**config.mk**
```make
export PLATFORM = asap7
export DESIGN_NAME = iicmb_txn_sequencer
export DESIGN_NICKNAME = d
export VERILOG_FILES = /design/src/rtl/iicmb_txn_sequencer.sv
export SDC_FILE = /design/constraint.sdc
export NUM_CORES = 1
export LEC_CHECK = 0
export BUFFER_PORTS_ARGS = -buffer_cell BUFx2_ASAP7_75t_R
export CELL_PAD_IN_SITES_DETAIL_PLACEMENT = 1
export CELL_PAD_IN_SITES_GLOBAL_PLACEMENT = 1
export CORE_MARGIN = 0.5
export CORE_UTILIZATION = 38
export CORNER = WC
export CTS_BUF_LIST = BUFx8_ASAP7_75t_R
export CTS_CLUSTER_SIZE = 16
export DETAILED_ROUTE_END_ITERATION = 6
export PLACE_DENSITY_LB_ADDON = 0.3
export SETUP_SLACK_MARGIN = 2.0
export SLEW_MARGIN = 20
export SYNTH_ARGS = -nofsm -noshare
export SYNTH_HDL_FRONTEND = slang
export SYNTH_SLANG_ARGS = --single-unit
```
**constraint.sdc**
```tcl
# times in ps, capacitances in fF
create_clock -name clk_i -period 455 [get_ports clk_i]
set_input_delay 91 -clock clk_i [delete_from_list [all_inputs] [get_ports clk_i]]
set_output_delay 91 -clock clk_i [all_outputs]
set_load 0.5 [all_outputs]
```
**src/rtl/iicmb_txn_sequencer.sv**
```systemverilog
// Wishbone master that turns one-byte I2C requests into the IICMB register
// command sequence (enable, set bus, start, address, data, stop).
module iicmb_txn_sequencer #(
    parameter int WB_ADDR_WIDTH  = 2,
    parameter int WB_DATA_WIDTH  = 8,
    parameter int NUM_I2C_BUSSES = 1,
    parameter int TIMEOUT_CYCLES = 100000,
    localparam int BW = (NUM_I2C_BUSSES > 1) ? $clog2(NUM_I2C_BUSSES) : 1
) (
    input  logic                     clk_i,
    input  logic                     rst_i,
    input  logic                     req_valid_i,
    output logic                     req_ready_o,
    input  logic [BW-1:0]            req_bus_i,
    input  logic [6:0]               req_addr_i,
    input  logic                     req_rw_i,
    input  logic [7:0]               req_wdata_i,
    output logic                     rsp_valid_o,
    output logic [7:0]               rsp_rdata_o,
    output logic [2:0]               rsp_status_o,
    output logic                     busy_o,
    output logic                     cyc_o,
    output logic                     stb_o,
    output logic                     we_o,
    output logic [WB_ADDR_WIDTH-1:0] adr_o,
    output logic [WB_DATA_WIDTH-1:0] dat_o,
    input  logic [WB_DATA_WIDTH-1:0] dat_i,
    input  logic                     ack_i,
    input  logic                     irq_i
);

    localparam int TW = $clog2(TIMEOUT_CYCLES + 1);
    localparam logic [TW-1:0] TMO_LAST = TW'(TIMEOUT_CYCLES - 1);

    localparam logic [WB_ADDR_WIDTH-1:0] ADR_CSR  = WB_ADDR_WIDTH'(0);
    localparam logic [WB_ADDR_WIDTH-1:0] ADR_DPR  = WB_ADDR_WIDTH'(1);
    localparam logic [WB_ADDR_WIDTH-1:0] ADR_CMDR = WB_ADDR_WIDTH'(2);

    localparam logic [7:0] CSR_ENABLE  = 8'hC0;
    localparam logic [7:0] CMD_WRITE   = 8'h01;
    localparam logic [7:0] CMD_READ    = 8'h03;
    localparam logic [7:0] CMD_START   = 8'h04;
    localparam logic [7:0] CMD_STOP    = 8'h05;
    localparam logic [7:0] CMD_SET_BUS = 8'h06;

    localparam logic [2:0] RSP_OK  = 3'd0;
    localparam logic [2:0] RSP_NAK = 3'd1;
    localparam logic [2:0] RSP_AL  = 3'd2;
    localparam logic [2:0] RSP_ERR = 3'd3;
    localparam logic [2:0] RSP_TMO = 3'd4;

    typedef enum logic [2:0] {
        ST_INIT, ST_IDLE, ST_STEP, ST_BUS, ST_WAIT, ST_STATUS, ST_RSP
    } state_t;

    // Each step is one Wishbone access; *_CMD steps are CMDR writes followed by an irq wait.
    typedef enum logic [3:0] {
        STP_CSR, STP_BUS_DPR, STP_BUS_CMD, STP_START_CMD, STP_ADDR_DPR,
        STP_ADDR_CMD, STP_DATA_DPR, STP_DATA_CMD, STP_READ_DPR, STP_STOP_CMD
    } step_t;

    state_t          state;
    step_t           step;
    logic            inited;
    logic [TW-1:0]   tmo_cnt;
    logic [BW-1:0]   bus_q;
    logic [6:0]      addr_q;
    logic            rw_q;
    logic [7:0]      wdata_q;
    logic [7:0]      rdata_q;
    logic [2:0]      pend_status;

    always_ff @(posedge clk_i) begin
        if (rst_i) begin
            state        <= ST_INIT;
            step         <= STP_CSR;
            inited       <= 1'b0;
            tmo_cnt      <= '0;
            bus_q        <= '0;
            addr_q       <= '0;
            rw_q         <= 1'b0;
            wdata_q      <= '0;
            rdata_q      <= '0;
            pend_status  <= RSP_OK;
            req_ready_o  <= 1'b0;
            rsp_valid_o  <= 1'b0;
            rsp_rdata_o  <= '0;
            rsp_status_o <= '0;
            busy_o       <= 1'b0;
            cyc_o        <= 1'b0;
            stb_o        <= 1'b0;
            we_o         <= 1'b0;
            adr_o        <= '0;
            dat_o        <= '0;
        end else begin
            case (state)
                ST_INIT: begin
                    step  <= STP_CSR;
                    state <= ST_STEP;
                end

                ST_IDLE: begin
                    if (req_valid_i && req_ready_o) begin
                        bus_q       <= req_bus_i;
                        addr_q      <= req_addr_i;
                        rw_q        <= req_rw_i;
                        wdata_q     <= req_wdata_i;
                        rdata_q     <= '0;
                        pend_status <= RSP_OK;
                        req_ready_o <= 1'b0;
                        busy_o      <= 1'b1;
                        step        <= inited ? STP_BUS_DPR : STP_CSR;
                        state       <= ST_STEP;
                    end
                end

                ST_STEP: begin
                    cyc_o <= 1'b1;
                    stb_o <= 1'b1;
                    we_o  <= 1'b1;
                    adr_o <= ADR_CMDR;
                    dat_o <= '0;
                    state <= ST_BUS;
                    case (step)
                        STP_CSR: begin
                            adr_o <= ADR_CSR;
                            dat_o <= WB_DATA_WIDTH'(CSR_ENABLE);
                        end
                        STP_BUS_DPR: begin
                            adr_o <= ADR_DPR;
                            dat_o <= WB_DATA_WIDTH'(bus_q);
                        end
                        STP_BUS_CMD:   dat_o <= WB_DATA_WIDTH'(CMD_SET_BUS);
                        STP_START_CMD: dat_o <= WB_DATA_WIDTH'(CMD_START);
                        STP_ADDR_DPR: begin
                            adr_o <= ADR_DPR;
                            dat_o <= WB_DATA_WIDTH'({addr_q, rw_q});
                        end
                        STP_ADDR_CMD:  dat_o <= WB_DATA_WIDTH'(CMD_WRITE);
                        STP_DATA_DPR: begin
                            adr_o <= ADR_DPR;
                            dat_o <= WB_DATA_WIDTH'(wdata_q);
                        end
                        STP_DATA_CMD:  dat_o <= WB_DATA_WIDTH'(rw_q ? CMD_READ : CMD_WRITE);
                        STP_READ_DPR: begin
                            we_o  <= 1'b0;
                            adr_o <= ADR_DPR;
                        end
                        default:       dat_o <= WB_DATA_WIDTH'(CMD_STOP);
                    endcase
                end

                // Controls drop on the edge that sees ack, which also gives the idle gap.
                ST_BUS: begin
                    if (ack_i) begin
                        cyc_o <= 1'b0;
                        stb_o <= 1'b0;
                        we_o  <= 1'b0;
                        state <= ST_STEP;
                        case (step)
                            STP_CSR: begin
                                inited <= 1'b1;
                                if (busy_o) begin
                                    step <= STP_BUS_DPR;
                                end else begin
                                    req_ready_o <= 1'b1;
                                    state       <= ST_IDLE;
                                end
                            end
                            STP_BUS_DPR:  step <= STP_BUS_CMD;
                            STP_ADDR_DPR: step <= STP_ADDR_CMD;
                            STP_DATA_DPR: step <= STP_DATA_CMD;
                            STP_READ_DPR: begin
                                rdata_q <= dat_i[7:0];
                                step    <= STP_STOP_CMD;
                            end
                            default: begin
                                tmo_cnt <= '0;
                                state   <= ST_WAIT;
                            end
                        endcase
                    end
                end

                ST_WAIT: begin
                    if (irq_i) begin
                        cyc_o <= 1'b1;
                        stb_o <= 1'b1;
                        we_o  <= 1'b0;
                        adr_o <= ADR_CMDR;
                        dat_o <= '0;
                        state <= ST_STATUS;
                    end else if (tmo_cnt == TMO_LAST) begin
                        inited       <= 1'b0;
                        rsp_valid_o  <= 1'b1;
                        rsp_status_o <= RSP_TMO;
                        rsp_rdata_o  <= '0;
                        state        <= ST_RSP;
                    end else begin
                        tmo_cnt <= tmo_cnt + 1'b1;
                    end
                end

                // Status priority: arbitration lost, then error, then NAK, then done.
                ST_STATUS: begin
                    if (ack_i) begin
                        cyc_o       <= 1'b0;
                        stb_o       <= 1'b0;
                        state       <= ST_RSP;
                        rsp_valid_o <= 1'b1;
                        rsp_rdata_o <= '0;
                        if (dat_i[5]) begin
                            rsp_status_o <= RSP_AL;
                        end else if (dat_i[4]) begin
                            rsp_status_o <= RSP_ERR;
                        end else if (dat_i[6]) begin
                            if (step == STP_ADDR_CMD || (step == STP_DATA_CMD && !rw_q)) begin
                                pend_status <= RSP_NAK;
                                step        <= STP_STOP_CMD;
                                rsp_valid_o <= 1'b0;
                                state       <= ST_STEP;
                            end else begin
                                rsp_status_o <= RSP_ERR;
                            end
                        end else if (dat_i[7]) begin
                            rsp_valid_o <= 1'b0;
                            state       <= ST_STEP;
                            case (step)
                                STP_BUS_CMD:   step <= STP_START_CMD;
                                STP_START_CMD: step <= STP_ADDR_DPR;
                                STP_ADDR_CMD:  step <= rw_q ? STP_DATA_CMD : STP_DATA_DPR;
                                STP_DATA_CMD:  step <= rw_q ? STP_READ_DPR : STP_STOP_CMD;
                                STP_STOP_CMD: begin
                                    rsp_valid_o  <= 1'b1;
                                    rsp_status_o <= pend_status;
                                    rsp_rdata_o  <= (pend_status == RSP_OK && rw_q) ? rdata_q : 8'h00;
                                    state        <= ST_RSP;
                                end
                                default: begin
                                    rsp_valid_o  <= 1'b1;
                                    rsp_status_o <= RSP_ERR;
                                    state        <= ST_RSP;
                                end
                            endcase
                        end else begin
                            rsp_status_o <= RSP_ERR;
                        end
                    end
                end

                ST_RSP: begin
                    rsp_valid_o  <= 1'b0;
                    rsp_rdata_o  <= '0;
                    rsp_status_o <= '0;
                    busy_o       <= 1'b0;
                    req_ready_o  <= 1'b1;
                    state        <= ST_IDLE;
                end

                default: state <= ST_INIT;
            endcase
        end
    end

endmodule

```
# Word level (Yosys, flattened, before mapping)
# Index checks and enable logic that the tools add are counted.
dict set report op_classes {
  addsub 1
  n_eq_ne 40
  n_mux 100
  reduce_logical 36
}
# op count
set ops {}
lappend ops {{two-way mux 8 bit} 13}
lappend ops {{two-way mux 3 bit} 25}
lappend ops {{case mux 8 bit (9 select lines)} 1}
lappend ops {{two-way mux 17 bit} 4}
lappend ops {{two-way mux 4 bit} 9}
lappend ops {{case mux 17 bit (2 select lines)} 1}
lappend ops {{case mux 4 bit (4 select lines)} 2}
lappend ops {{case mux 8 bit (2 select lines)} 2}
lappend ops {{inequality test 2 bit (second input constant)} 14}
lappend ops {{two-way mux 1 bit} 25}
lappend ops {{case mux 8 bit (3 select lines)} 1}
lappend ops {{case mux 3 bit (7 select lines)} 1}
lappend ops {{case mux 4 bit (5 select lines)} 1}
lappend ops {{case mux 3 bit (2 select lines)} 3}
lappend ops {{adder 17 x 1 -> 17 bit (second input constant)} 1}
lappend ops {{equality test 17 bit (second input constant)} 1}
lappend ops {{equality test 4 x 3 -> 1 bit (second input constant)} 4}
lappend ops {{AND reduction 5 bit} 3}
lappend ops {{inequality test 3 bit (second input constant)} 4}
lappend ops {{case mux 1 bit (3 select lines)} 4}
lappend ops {{AND reduction 4 bit} 3}
lappend ops {{nonzero test 3 bit} 4}
lappend ops {{AND reduction 11 bit} 1}
lappend ops {{nonzero test 2 bit} 5}
lappend ops {{28 further kinds} 45}
dict set report word_totals {
  reg_bits 79
  out_inout_bits 27
  wordCells 196
}

# Logic depth before layout (Yosys ltp)
# Gate-level depths: netlist (run 1).
dict set report depth {
  word_depth 10
  ltp_mapped 10
  depth_no_buf 6
}

# Worst setup path before layout (run 1)
# OpenSTA, ideal clock, no wires.
dict set report synth_timing {
  kind {register to register}
  from {register tmo_cnt[2]}
  to {register tmo_cnt[14]}
  setup_time_ps 26.8
  arrival_time_ps 488.8
  path_slack_ps -60.6
  path_stages_with_launch 9
  n_path_buf 2
  synth_period_minus_slack_ps 515.6
  path_cell_list {DFFHQNx1 -> OR5x2 -> OR4x1 -> OR4x1 -> OR3x1 -> BUFx6f -> OAI21x1 -> OA211x2 -> BUFx6f}
}
dict set report synth_between {
  elab_chain_len 4
  word_cells_on_any_way 7
}
# element line_no
set synth_lines {}
lappend synth_lines {{start: declaration} 65} ;# logic [TW-1:0] tmo_cnt;
lappend synth_lines {{start signal: assignment} 200} ;# tmo_cnt <= tmo_cnt + 1'b1;
lappend synth_lines {{adder 17 x 1 -> 17 bit} 200}
lappend synth_lines {{two-way mux 17 bit} 193} ;# end else if (tmo_cnt == TMO_LAST) begin
lappend synth_lines {{two-way mux 17 bit} 186} ;# if (irq_i) begin
lappend synth_lines {{case mux 17 bit (2 select lines)} 96} ;# case (state)
# Parallel ways exist; a longest one is shown, timed or not. The select of a mux whose other input is x is not followed.
# A chain may end at the register's enable or synchronous reset.

# Worst setup path in the final report (run 1)
dict set report layout_timing {
  from {register tmo_cnt[1]}
  to {register tmo_cnt[9]}
}
# The elaborated chain is that of the path after synthesis.

==> metrics.csv, run 1 <==
stage,metric,value,unit
timing,drv_slew,0,
clock_network,cts_tree,built,
timing,tightest_slew,185,ps
critical_path,crit_chain,OR5x2 -> BUFx3 -> OR3x1 -> OR2x2 -> OR4x1 -> XNOR2x2 -> AND2x2,
timing,period_share,102,%
critical_path,crit_arrival,522,ps
route,firstDrtPassIters,3,
clock_network,cts_sinks,77,
timing,rsz0062_at_grt,yes,
worst_hold_path,min_path_type,in2reg,
critical_path,reg2regPathDepth,7,
power,p_per_area,7630,mW/mm²
critical_path,start_kind,register,
yosys,yosys_warnings,1,
worst_hold_path,hold_depth,2,
critical_path,worstSetupPathType,reg2reg,
critical_path,cp-end-kind,register,
timing,hold_viol_final,0,
final_layout,final_cell_mix,"121 x BUFx2, 77 x DFFHQNx1, 54 x INVx1, 43 x NAND2x1, 40 x OR3x1",
final_layout,n_antenna_cell,0,
route,vias_per_cell,6.91,
yosys,synth.avg_cell_area,0.120,µm²
global_routing,track_usage,9.52,%
place,place_congestion,0.549,
yosys,yosys_register_bits,77,
job,max-cap-violations,0,
power,vdd_drop_max,2.68,mV
final_layout,final_common_cell,BUFx2,
critical_path,cp.required,513,ps
yosys,synth_seq_area_share,35.1,%
floorplan,row_count,47,
floorplan,die-area,195,µm²
floorplan,die_w,14.0,µm
worst_hold_path,hold_start,req_wdata_i[6],
timing,fmax,2150,MHz
route,drtIter0Drc,106,
timing,fin_crit,464,ps
final_layout,instances_no_fill,723,
place,place_inst,695,
critical_path,r2r_setup_slack,-9,ps
route,ant_nets,0,
place,hpwl,1.09,mm
clock_network,cts_inserted_buffers,9,
route,drc,0,
clock_network,clock_latency,78,ps
global_routing,grt_max_degree,36,
global_routing,grt_pass1_wl,2.37,mm
route,routed_wirelength,1.48,mm
timing,max_slew_margin,42.1,%
timing,fin_skew,5.29,ps
clock_network,clkSlewWorstSetupHoldPaths,27,ps
critical_path,r2r_end,tmo_cnt[9]$_SDFFE_PP0P_,
floorplan,die_h,14.0,µm
clock_network,cts_hold_buffers,0,
route,wire_per_inst,2.04,µm
yosys,synth.distinct_cells,36,
run_status,violations,negative setup slack,
critical_path,crit_path_max_incr_delay,89,ps
yosys,yosys-top-cells-area,"DFFHQNx1 35%, BUFx2 6.3%, NAND2x1 5.9%, OR3x1 5.6%, OA211x2 5.5%",
yosys,yosys.area.top_type,DFFHQNx1,
final_layout,nFillCells,1122,
run_status,status,"complete, but fails checks",
clock_network,clock_path_buffers,2,
global_routing,grt_pass1_vias,4884,
power,leakage,1.03,µW
yosys,netlist_area,64.0,µm²
critical_path,r2r_start,tmo_cnt[1]$_SDFFE_PP0P_,
critical_path,crit_fanout,4,
power,power,577,µW
floorplan,initial_core_util,39.1,%
critical_path,critPathBufInv,1,
route,vias,4996,
critical_path,crit_slowest_cell,OR5x2,
final_layout,final_layout_size_suffix_gt1_share,43.1,%
floorplan,core,164,µm²
final_layout,nets,654,
worst_hold_path,holdPathEnd,wdata_q[6]$_SDFFE_PP0P_,
clock_network,cts-root-buf,BUFx8,
timing,setup_viol,5,
yosys,syn_inst,535,
critical_path,critPathTopFamily,simple AND/OR/NAND/NOR gates,
floorplan,ios,57,
final_layout,area_delta_synth_final,18.3,%
global_routing,grt_overflow,0,
clock_network,h-tree-depth,3,
yosys,yosysTopAreaCellShare,35.1,%
place,port_buffers,56,
timing,setup_slack,-9.18,ps
yosys,syn_nets,565,
-- layer usage --
layer,track usage (%),wire length [µm]
M7,0,0
M6,0,0
M5,2.92,34
M4,1.98,85
M3,18.3,704
M2,23.1,654
-- registers in the layout, summed over array words and instances (netlist names), 4 cells and up --
signal and count:
tmo_cnt 17, dat_o 8, rdata_q 8, rsp_rdata_o 8
wdata_q 8, addr_q 7, step 4
-- worst register-to-register path: cells and delay by family (launching register included) --
kind / cells / stage delay, ps
XOR/XNOR: 1 / 47
flip-flops: 1 / 89
AND/OR/NAND/NOR: 5 / 272
buffers and inverters: 1 / 38
-- cells in the mapped netlist, drive strengths merged --
cell type / number
OR3: 41
AOI221: 1
AO22: 2
AND3: 27
NOR2: 19
AO32: 7
NAND2: 43
AND5: 4
XOR2: 2
OA21: 25
XNOR2: 3
OA211: 30
AND2: 28
AOI211: 3
OAI21: 11
OAI22: 4
AO21: 20
AND4: 11
BUF: 60
OR4: 20
DFFHQN: 77
INV: 59
OR2: 9
OR5: 5
AO221: 6
OA31: 1
OA222: 1
NOR3: 1
AOI21: 15
-- worst max path at each step --
| stage | depth (start not counted) | end | slack (ps) | start |
|---|---|---|---|---|
| 6_report | 7 | tmo_cnt[9]$_SDFFE_PP0P_ | -9 | tmo_cnt[1]$_SDFFE_PP0P_ |
| 5_1_grt | 7 | tmo_cnt[9]$_SDFFE_PP0P_ | -15 | tmo_cnt[1]$_SDFFE_PP0P_ |
| 4_1_cts | 6 | tmo_cnt[15]$_SDFFE_PP0P_ | -4 | tmo_cnt[4]$_SDFFE_PP0P_ |
| 3_5_place_dp | 6 | tmo_cnt[15]$_SDFFE_PP0P_ | -23 | tmo_cnt[3]$_SDFFE_PP0P_ |
| 3_3_place_gp | 6 | tmo_cnt[16]$_SDFFE_PP0P_ | -14 | tmo_cnt[3]$_SDFFE_PP0P_ |
| 2_1_floorplan | 8 | tmo_cnt[14]$_SDFFE_PP0P_ | -53 | tmo_cnt[0]$_SDFFE_PP0P_ |
-- report_power, final --
group / internal (µW) / total [µW] / switching (µW)
clock network: 62.6 / 122 / 59.1
registers: 190 / 202 / 12.0
logic: 121 / 254 / 132
-- cell type report --
cell class	instances	area [µm²]	area share (%)
Sequential cell	77	22.5	29.6
Inverter	59	2.65	3.50
Tap cell	94	2.74	3.62
Timing Repair Buffer	136	10.5	13.9
Multi-Input combinational cell	341	35.2	46.4
Clock inverter	6	0.452	0.597
Clock buffer	10	1.75	2.31
-- cells by family after synthesis --
kind of cell           count (synthesis)  synth area share, %
XOR/XNOR                               5                 1.28
flip-flops                            77                 35.1
AO/OA/AOI/OAI                        126                 22.7
AND/OR/NAND/NOR                      208                 29.8
buffers and inverters                119                 11.2
-- metrics by stage --
stage	TNS [ps]	hold slack (ps)	utilization (%)	instance area [µm²]	setup slack (ps)
final	-26.9	61.0	46.2	75.7	-9.18
after global routing	-66.8	56.1	46.2	75.7	-15.2
after CTS	-9.83	59.4	45.9	75.1	-4.49
after detailed placement	-230	97.2	44.0	72.0	-22.7
after global placement	-84.4	97.1	44.0	72.0	-14.0
after floorplan	-163	93.0	-	64.5	-52.9
-- timing repair --
action                                  CTS  global route
pin swaps                                 2             4
cloned                                    2             0
setup buffers                             5             5
gates resized for setup                   8            13
endpoints found under the setup margin   33            33
Power figures use the tool's default switching activity.
==> inputs of run 2 (changes only) <==
- CORE_UTILIZATION: 38 -> 35
- CTS_BUF_LIST: BUFx8_ASAP7_75t_R -> unset
==> metrics.csv, run 2 (same netlist as run 1, synthesis figures left out) <==
stage,metric,value,unit,change
timing,setup_slack,-14.1,ps,was -9.18 ps
clock_network,cts_inserted_buffers,9,,unchanged
route,routed_wirelength,1.50,mm,was 1.48 mm
critical_path,crit_fanout,8,,was 4
final_layout,area_delta_synth_final,18.8,%,was 18.3%
floorplan,ios,57,,unchanged
critical_path,worstSetupPathType,reg2reg,,unchanged
worst_hold_path,min_path_type,in2reg,,unchanged
global_routing,grt_max_degree,36,,unchanged
clock_network,h-tree-depth,3,,unchanged
place,port_buffers,56,,unchanged
timing,rsz0062_at_grt,yes,,unchanged
route,vias_per_cell,6.90,,was 6.91
final_layout,final_common_cell,BUFx2,,unchanged
clock_network,clock_path_buffers,2,,unchanged
critical_path,crit_arrival,549,ps,was 522 ps
final_layout,final_layout_size_suffix_gt1_share,43.9,%,was 43.1%
place,hpwl,1.08,mm,was 1.09 mm
floorplan,die_w,14.5,µm,was 14.0 µm
final_layout,final_area,76.0,µm²,was 75.7 µm²
clock_network,cts_tree,built,,unchanged
power,p_per_area,7350,mW/mm²,was 7630 mW/mm²
clock_network,clkSlewWorstSetupHoldPaths,38,ps,was 27 ps
timing,period_share,103,%,was 102%
critical_path,r2r_start,tmo_cnt[3]$_SDFFE_PP0P_,,was tmo_cnt[1]$_SDFFE_PP0P_
job,max-cap-violations,0,,unchanged
clock_network,clock_latency,95,ps,was 78 ps
timing,drv_slew,0,,unchanged
timing,fin_setup_tns,-73.7,ps,was -26.9 ps
timing,fin_skew,6.77,ps,was 5.29 ps
final_layout,nFillCells,1188,,was 1122
clock_network,cts_sinks,77,,unchanged
route,wl_m4,86,µm,was 85 µm
timing,max_slew_margin,40.3,%,was 42.1%
clock_network,cts_hold_buffers,0,,unchanged
floorplan,initial_core_util,36.0,%,was 39.1%
final_layout,multi_input_comb_area,35.4,µm²,was 35.2 µm²
route,vias,5056,,was 4996
critical_path,startpoint,tmo_cnt[3]$_SDFFE_PP0P_,,was tmo_cnt[1]$_SDFFE_PP0P_
final_layout,nets,660,,was 654
timing,tightest_slew,191,ps,was 185 ps
run_status,violations,negative setup slack,,unchanged
timing,hold_viol_final,0,,unchanged
route,firstDrtPassIters,4,,was 3
final_layout,seq_area,22.5,µm²,unchanged
final_layout,largest_reg_flops,17,,unchanged
route,drc,0,,unchanged
global_routing,grt_pass1_wl,2.35,mm,was 2.37 mm
critical_path,cp-end-kind,register,,unchanged
floorplan,die-area,211,µm²,was 195 µm²
worst_hold_path,hold_start,req_addr_i[0],,was req_wdata_i[6]
place,place_ws,-23.5,ps,was -22.7 ps
timing,setup_viol,12,,was 5
final_layout,final_cell_mix,"122 x BUFx2, 77 x DFFHQNx1, 53 x INVx1, 43 x NAND2x1, 40 x OR3x1",,"was 121 x BUFx2, 77 x DFFHQNx1, 54 x INVx1, 43 x NAND2x1, 40 x OR3x1"
route,drtIter0Drc,82,,was 106
timing,fmax,2130,MHz,was 2150 MHz
floorplan,core,178,µm²,was 164 µm²
run_status,status,"complete, but fails checks",,unchanged
floorplan,die_h,14.5,µm,was 14.0 µm
critical_path,cp.required,535,ps,was 513 ps
route,wl_m3,742,µm,was 704 µm
global_routing,grt_overflow,0,,unchanged
route,ant_nets,0,,unchanged
global_routing,grt_pass1_vias,4956,,was 4884
route,wire_per_inst,2.05,µm,was 2.04 µm
place,place_congestion,0.552,,was 0.549
place,placed_area,72.0,µm²,about the same
final_layout,top_register,tmo_cnt,,unchanged
floorplan,row_count,49,,was 47
critical_path,start_kind,register,,unchanged
power,vdd_drop_max,1.97,mV,was 2.68 mV
global_routing,track_usage,8.70,%,was 9.52%
clock_network,cts-root-buf,BUFx4,,was BUFx8
power,leakage,1.04,µW,was 1.03 µW
route,wl_m2,633,µm,was 654 µm
final_layout,n_antenna_cell,0,,unchanged
timing,fin_crit,469,ps,was 464 ps
## run 2: changes by cell type in the layout (fill, tap and decap cells not counted), sizes merged
cell	previous run	this run
BUF	146	154
INV	65	61
AND2	28	29
OA211	30	31
## run 2: metal layers
| metal | vias up | GRT usage, % | share of wire (%) |
|---|---|---|---|
| M1 | 2042 | - | - |
| M2 | 2762 | 20.2 | 42 |
| M3 | 214 | 17.7 | 49 |
| M4 | 38 | 1.65 | 5.7 |
| M5 | 0 | 2.74 | 2.5 |
| M6 | 0 | 0 | 0 |
| M7 | - | 0 | 0 |
## run 2: layout make-up
type	count	area share [%]
Clock buffer	14	1.98
Inverter	59	3.51
Timing Repair Buffer	140	14.4
Clock inverter	2	0.230
Tap cell	98	3.76
Sequential cell	77	29.5
Multi-Input combinational cell	343	46.6
## run 2: metrics by stage
step | utilization [%] | power, µW | cells | hold slack (ps)
final | 42.7 | 559 | 733 | 42.1
after global routing | 42.7 | 581 | 733 | 35.0
after CTS | 42.0 | 554 | 722 | 38.8
after detailed placement | 40.5 | 449 | 698 | 97.1
after global placement | 40.5 | 448 | 698 | 97.0
after floorplan | - | 404 | 535 | 93.0
## run 2: worst paths after layout
| kind | to | slack, ps | cells past startpoint |
|---|---|---|---|
| setup / recovery | tmo_cnt[16]$_SDFFE_PP0P_ | -14 | 6 |
| hold / removal | addr_q[0]$_SDFFE_PP0P_ | 42 | 2 |
| setup reg to reg | tmo_cnt[16]$_SDFFE_PP0P_ | -14 | 6 |
| hold reg to reg | rsp_rdata_o[4]$_SDFFE_PP0P_ | 94 | 2 |
## run 2: report_power, final
group          total (µW)  internal [µW]  switching [µW]
clock                 101           46.4            54.7
combinational         257            123             133
sequential            201            189            12.7
## run 2: what timing repair did
item / in CTS / in global routing
cloned: 2 / 2
endpoints found under the setup margin: 31 / 31
resized for setup: 12 / 14
pin swaps: 5 / 40
setup buffers: 6 / 10
## run 2: critical path, stage by stage (launching register included)
cell	delay [ps]
DFFHQNx1	90
OR5x2	97
OR4x1	64
OR4x1	54
OR3x2	78
OAI21x1	26
AND3x2	43
==> inputs of run 3 (changes only) <==
- PLACE_DENSITY: unset -> 0.75
- PLACE_DENSITY_LB_ADDON: 0.3 -> unset
- SETUP_SLACK_MARGIN: 2.0 -> unset
- clock period: 455 -> 420 ps (I/O delays scaled with it)
==> metrics.csv, run 3 (same netlist as run 1, synthesis figures left out) <==
stage,metric,value,unit,change
run_status,status,"complete, but fails checks",,unchanged
final_layout,nets,723,,was 660
final_layout,area_delta_synth_final,28.3,%,was 18.8%
power,vdd_drop_max,3.03,mV,was 1.97 mV
final_layout,final_util,46.2,%,was 42.7%
clock_network,cts-root-buf,BUFx4,,unchanged
clock_network,clock_latency,94,ps,was 95 ps
final_layout,final_common_cell,BUFx2,,unchanged
global_routing,grt_pass1_wl,2.62,mm,was 2.35 mm
final_layout,top_register,tmo_cnt,,unchanged
timing,tightest_slew,166,ps,was 191 ps
floorplan,die-area,211,µm²,unchanged
route,drtIter0Drc,92,,was 82
critical_path,critPathTopFamily,simple AND/OR/NAND/NOR gates,,unchanged
timing,fin_skew,6.33,ps,was 6.77 ps
power,p_per_area,8030,mW/mm²,was 7350 mW/mm²
global_routing,grt_max_degree,25,,was 36
place,place_inst,733,,was 698
run_status,violations,negative setup slack,,unchanged
floorplan,row_count,49,,unchanged
critical_path,crit_fanout,6,,was 8
timing,fin_crit,462,ps,was 469 ps
place,port_buffers,56,,unchanged
timing,hold_viol_final,0,,unchanged
clock_network,clock_path_buffers,2,,unchanged
critical_path,worstSetupPathType,reg2reg,,unchanged
place,place_congestion,0.568,,was 0.552
timing,rsz0062_at_grt,yes,,unchanged
route,wire_per_inst,2.08,µm,was 2.05 µm
critical_path,start_kind,register,,unchanged
global_routing,grt_overflow,0,,unchanged
critical_path,cp.required,496,ps,was 535 ps
final_layout,instances_no_fill,796,,was 733
timing,max_slew_margin,48.2,%,was 40.3%
route,ant_nets,0,,unchanged
clock_network,cts_sinks,77,,unchanged
clock_network,clkSlewWorstSetupHoldPaths,36,ps,was 38 ps
timing,setup_slack,-41.7,ps,was -14.1 ps
critical_path,crit_chain,OR2x2 -> OR3x1 -> AO221x2 -> OR4x1 -> XOR2x2 -> AND2x2,,was OR5x2 -> OR4x1 -> OR4x1 -> OR3x2 -> OAI21x1 -> AND3x2
critical_path,critPathBufInv,0,,unchanged
route,routed_wirelength,1.66,mm,was 1.50 mm
power,leakage,1.19,µW,was 1.04 µW
worst_hold_path,min_path_type,in2reg,,unchanged
critical_path,cp-end-kind,register,,unchanged
floorplan,core,178,µm²,unchanged
job,max-cap-violations,0,,unchanged
critical_path,crit_arrival,537,ps,was 549 ps
final_layout,largest_reg_flops,17,,unchanged
timing,period_share,110,%,was 103%
global_routing,track_usage,9.72,%,was 8.70%
route,vias_per_cell,6.89,,was 6.90
critical_path,crit_path_max_incr_delay,103,ps,was 97 ps
clock_network,h-tree-depth,3,,unchanged
route,drc,0,,unchanged
final_layout,n_antenna_cell,0,,unchanged
floorplan,die_h,14.5,µm,unchanged
final_layout,final_cell_mix,"163 x BUFx2, 77 x DFFHQNx1, 50 x INVx1, 40 x OR3x1, 40 x NAND2x1",,"was 122 x BUFx2, 77 x DFFHQNx1, 53 x INVx1, 43 x NAND2x1, 40 x OR3x1"
timing,holdWs,11.7,ps,was 42.1 ps
floorplan,initial_core_util,36.0,%,unchanged
clock_network,cts_hold_buffers,0,,unchanged
floorplan,die_w,14.5,µm,unchanged
timing,drv_slew,0,,unchanged
critical_path,crit_slowest_cell,DFFHQNx1,,was OR5x2
timing,fmax,2170,MHz,was 2130 MHz
final_layout,final_layout_size_suffix_gt1_share,50.4,%,was 43.9%
clock_network,cts_inserted_buffers,9,,unchanged
floorplan,ios,57,,unchanged
route,vias,5481,,was 5056
global_routing,grt_pass1_vias,5411,,was 4956
timing,setup_viol,45,,was 12
route,firstDrtPassIters,4,,unchanged
clock_network,cts_tree,built,,unchanged
place,hpwl,1.14,mm,was 1.08 mm
## run 3: changes by cell type in the layout (fill, tap and decap cells not counted), moves of 3 or more
cell | previous run | this run
NAND2x2 | 0 | 3
BUFx3 | 12 | 22
BUFx6f | 7 | 17
INVx1 | 53 | 50
BUFx2 | 122 | 163
NAND2x1 | 43 | 40
## run 3: area by class of cell
class                   count  area, µm²
inverters                  59       2.74
flip-flops and latches     77       22.5
repair buffers            202       16.6
fillers                  1215       95.7
multi-input cells         344       35.9
clock buffers              14       1.46
well taps                  98       2.86
clock inverters             2      0.190
## run 3: worst paths after layout
| path | startpoint | end | slack, ps | cells past startpoint |
|---|---|---|---|---|
| worst max-delay path | state[1]$_SDFFE_PP0P_ | tmo_cnt[2]$_SDFFE_PP0P_ | -42 | 6 |
| worst max register to register | state[1]$_SDFFE_PP0P_ | tmo_cnt[2]$_SDFFE_PP0P_ | -42 | 6 |
| worst min-delay path | rst_i | req_ready_o$_SDFFE_PP0P_ | 12 | 2 |
| worst min register to register | rdata_q[7]$_SDFFE_PP0P_ | rsp_rdata_o[7]$_SDFFE_PP0P_ | 100 | 2 |
## run 3: metrics by stage
step	total power (µW)	area (µm²)	worst slack, ps	TNS [ps]
5_1_grt	682	82.1	-52.6	-1480
6_report	660	82.1	-41.7	-916
3_3_place_gp	505	74.8	-54.9	-1461
3_5_place_dp	510	74.8	-65.2	-1868
4_1_cts	638	79.9	-40.3	-1050
2_1_floorplan	440	64.8	-87.9	-849
## run 3: where the power goes
group | internal (µW) | leakage, µW | total [µW] | switching [µW]
registers | 204 | 0.197 | 218 | 13.3
clock network | 48.9 | 0.0270 | 108 | 58.7
logic | 171 | 0.964 | 334 | 163
total | 424 | 1.19 | 660 | 235
## run 3: worst reg2reg max path: stages, from the launching register on
cell and delay, ps:
DFFHQNx1 103, OR2x2 49, OR3x1 61, AO221x2 76, OR4x1 72, XOR2x2 55, AND2x2 28
## run 3: timing repair
item                       4_1_cts  5_1_grt
pin swaps                       36       29
gates resized for setup         34       28
setup endpoints to repair       65       70
cloned                           7        0
setup buffers                   21       22
hold endpoints to repair         0        0
## run 3: routing by layer
metal / GRT usage (%) / share of wire, % / wire length (µm) / vias to the layer above
M6: 0 / 0 / 0 / 0
M5: 3.01 / 3.0 / 49 / 0
M7: 0 / 0 / 0 / -
M1: - / - / - / 2172
M4: 2.03 / 6.2 / 102 / 45
M3: 20.3 / 51 / 845 / 230
M2: 21.8 / 40 / 660 / 3034
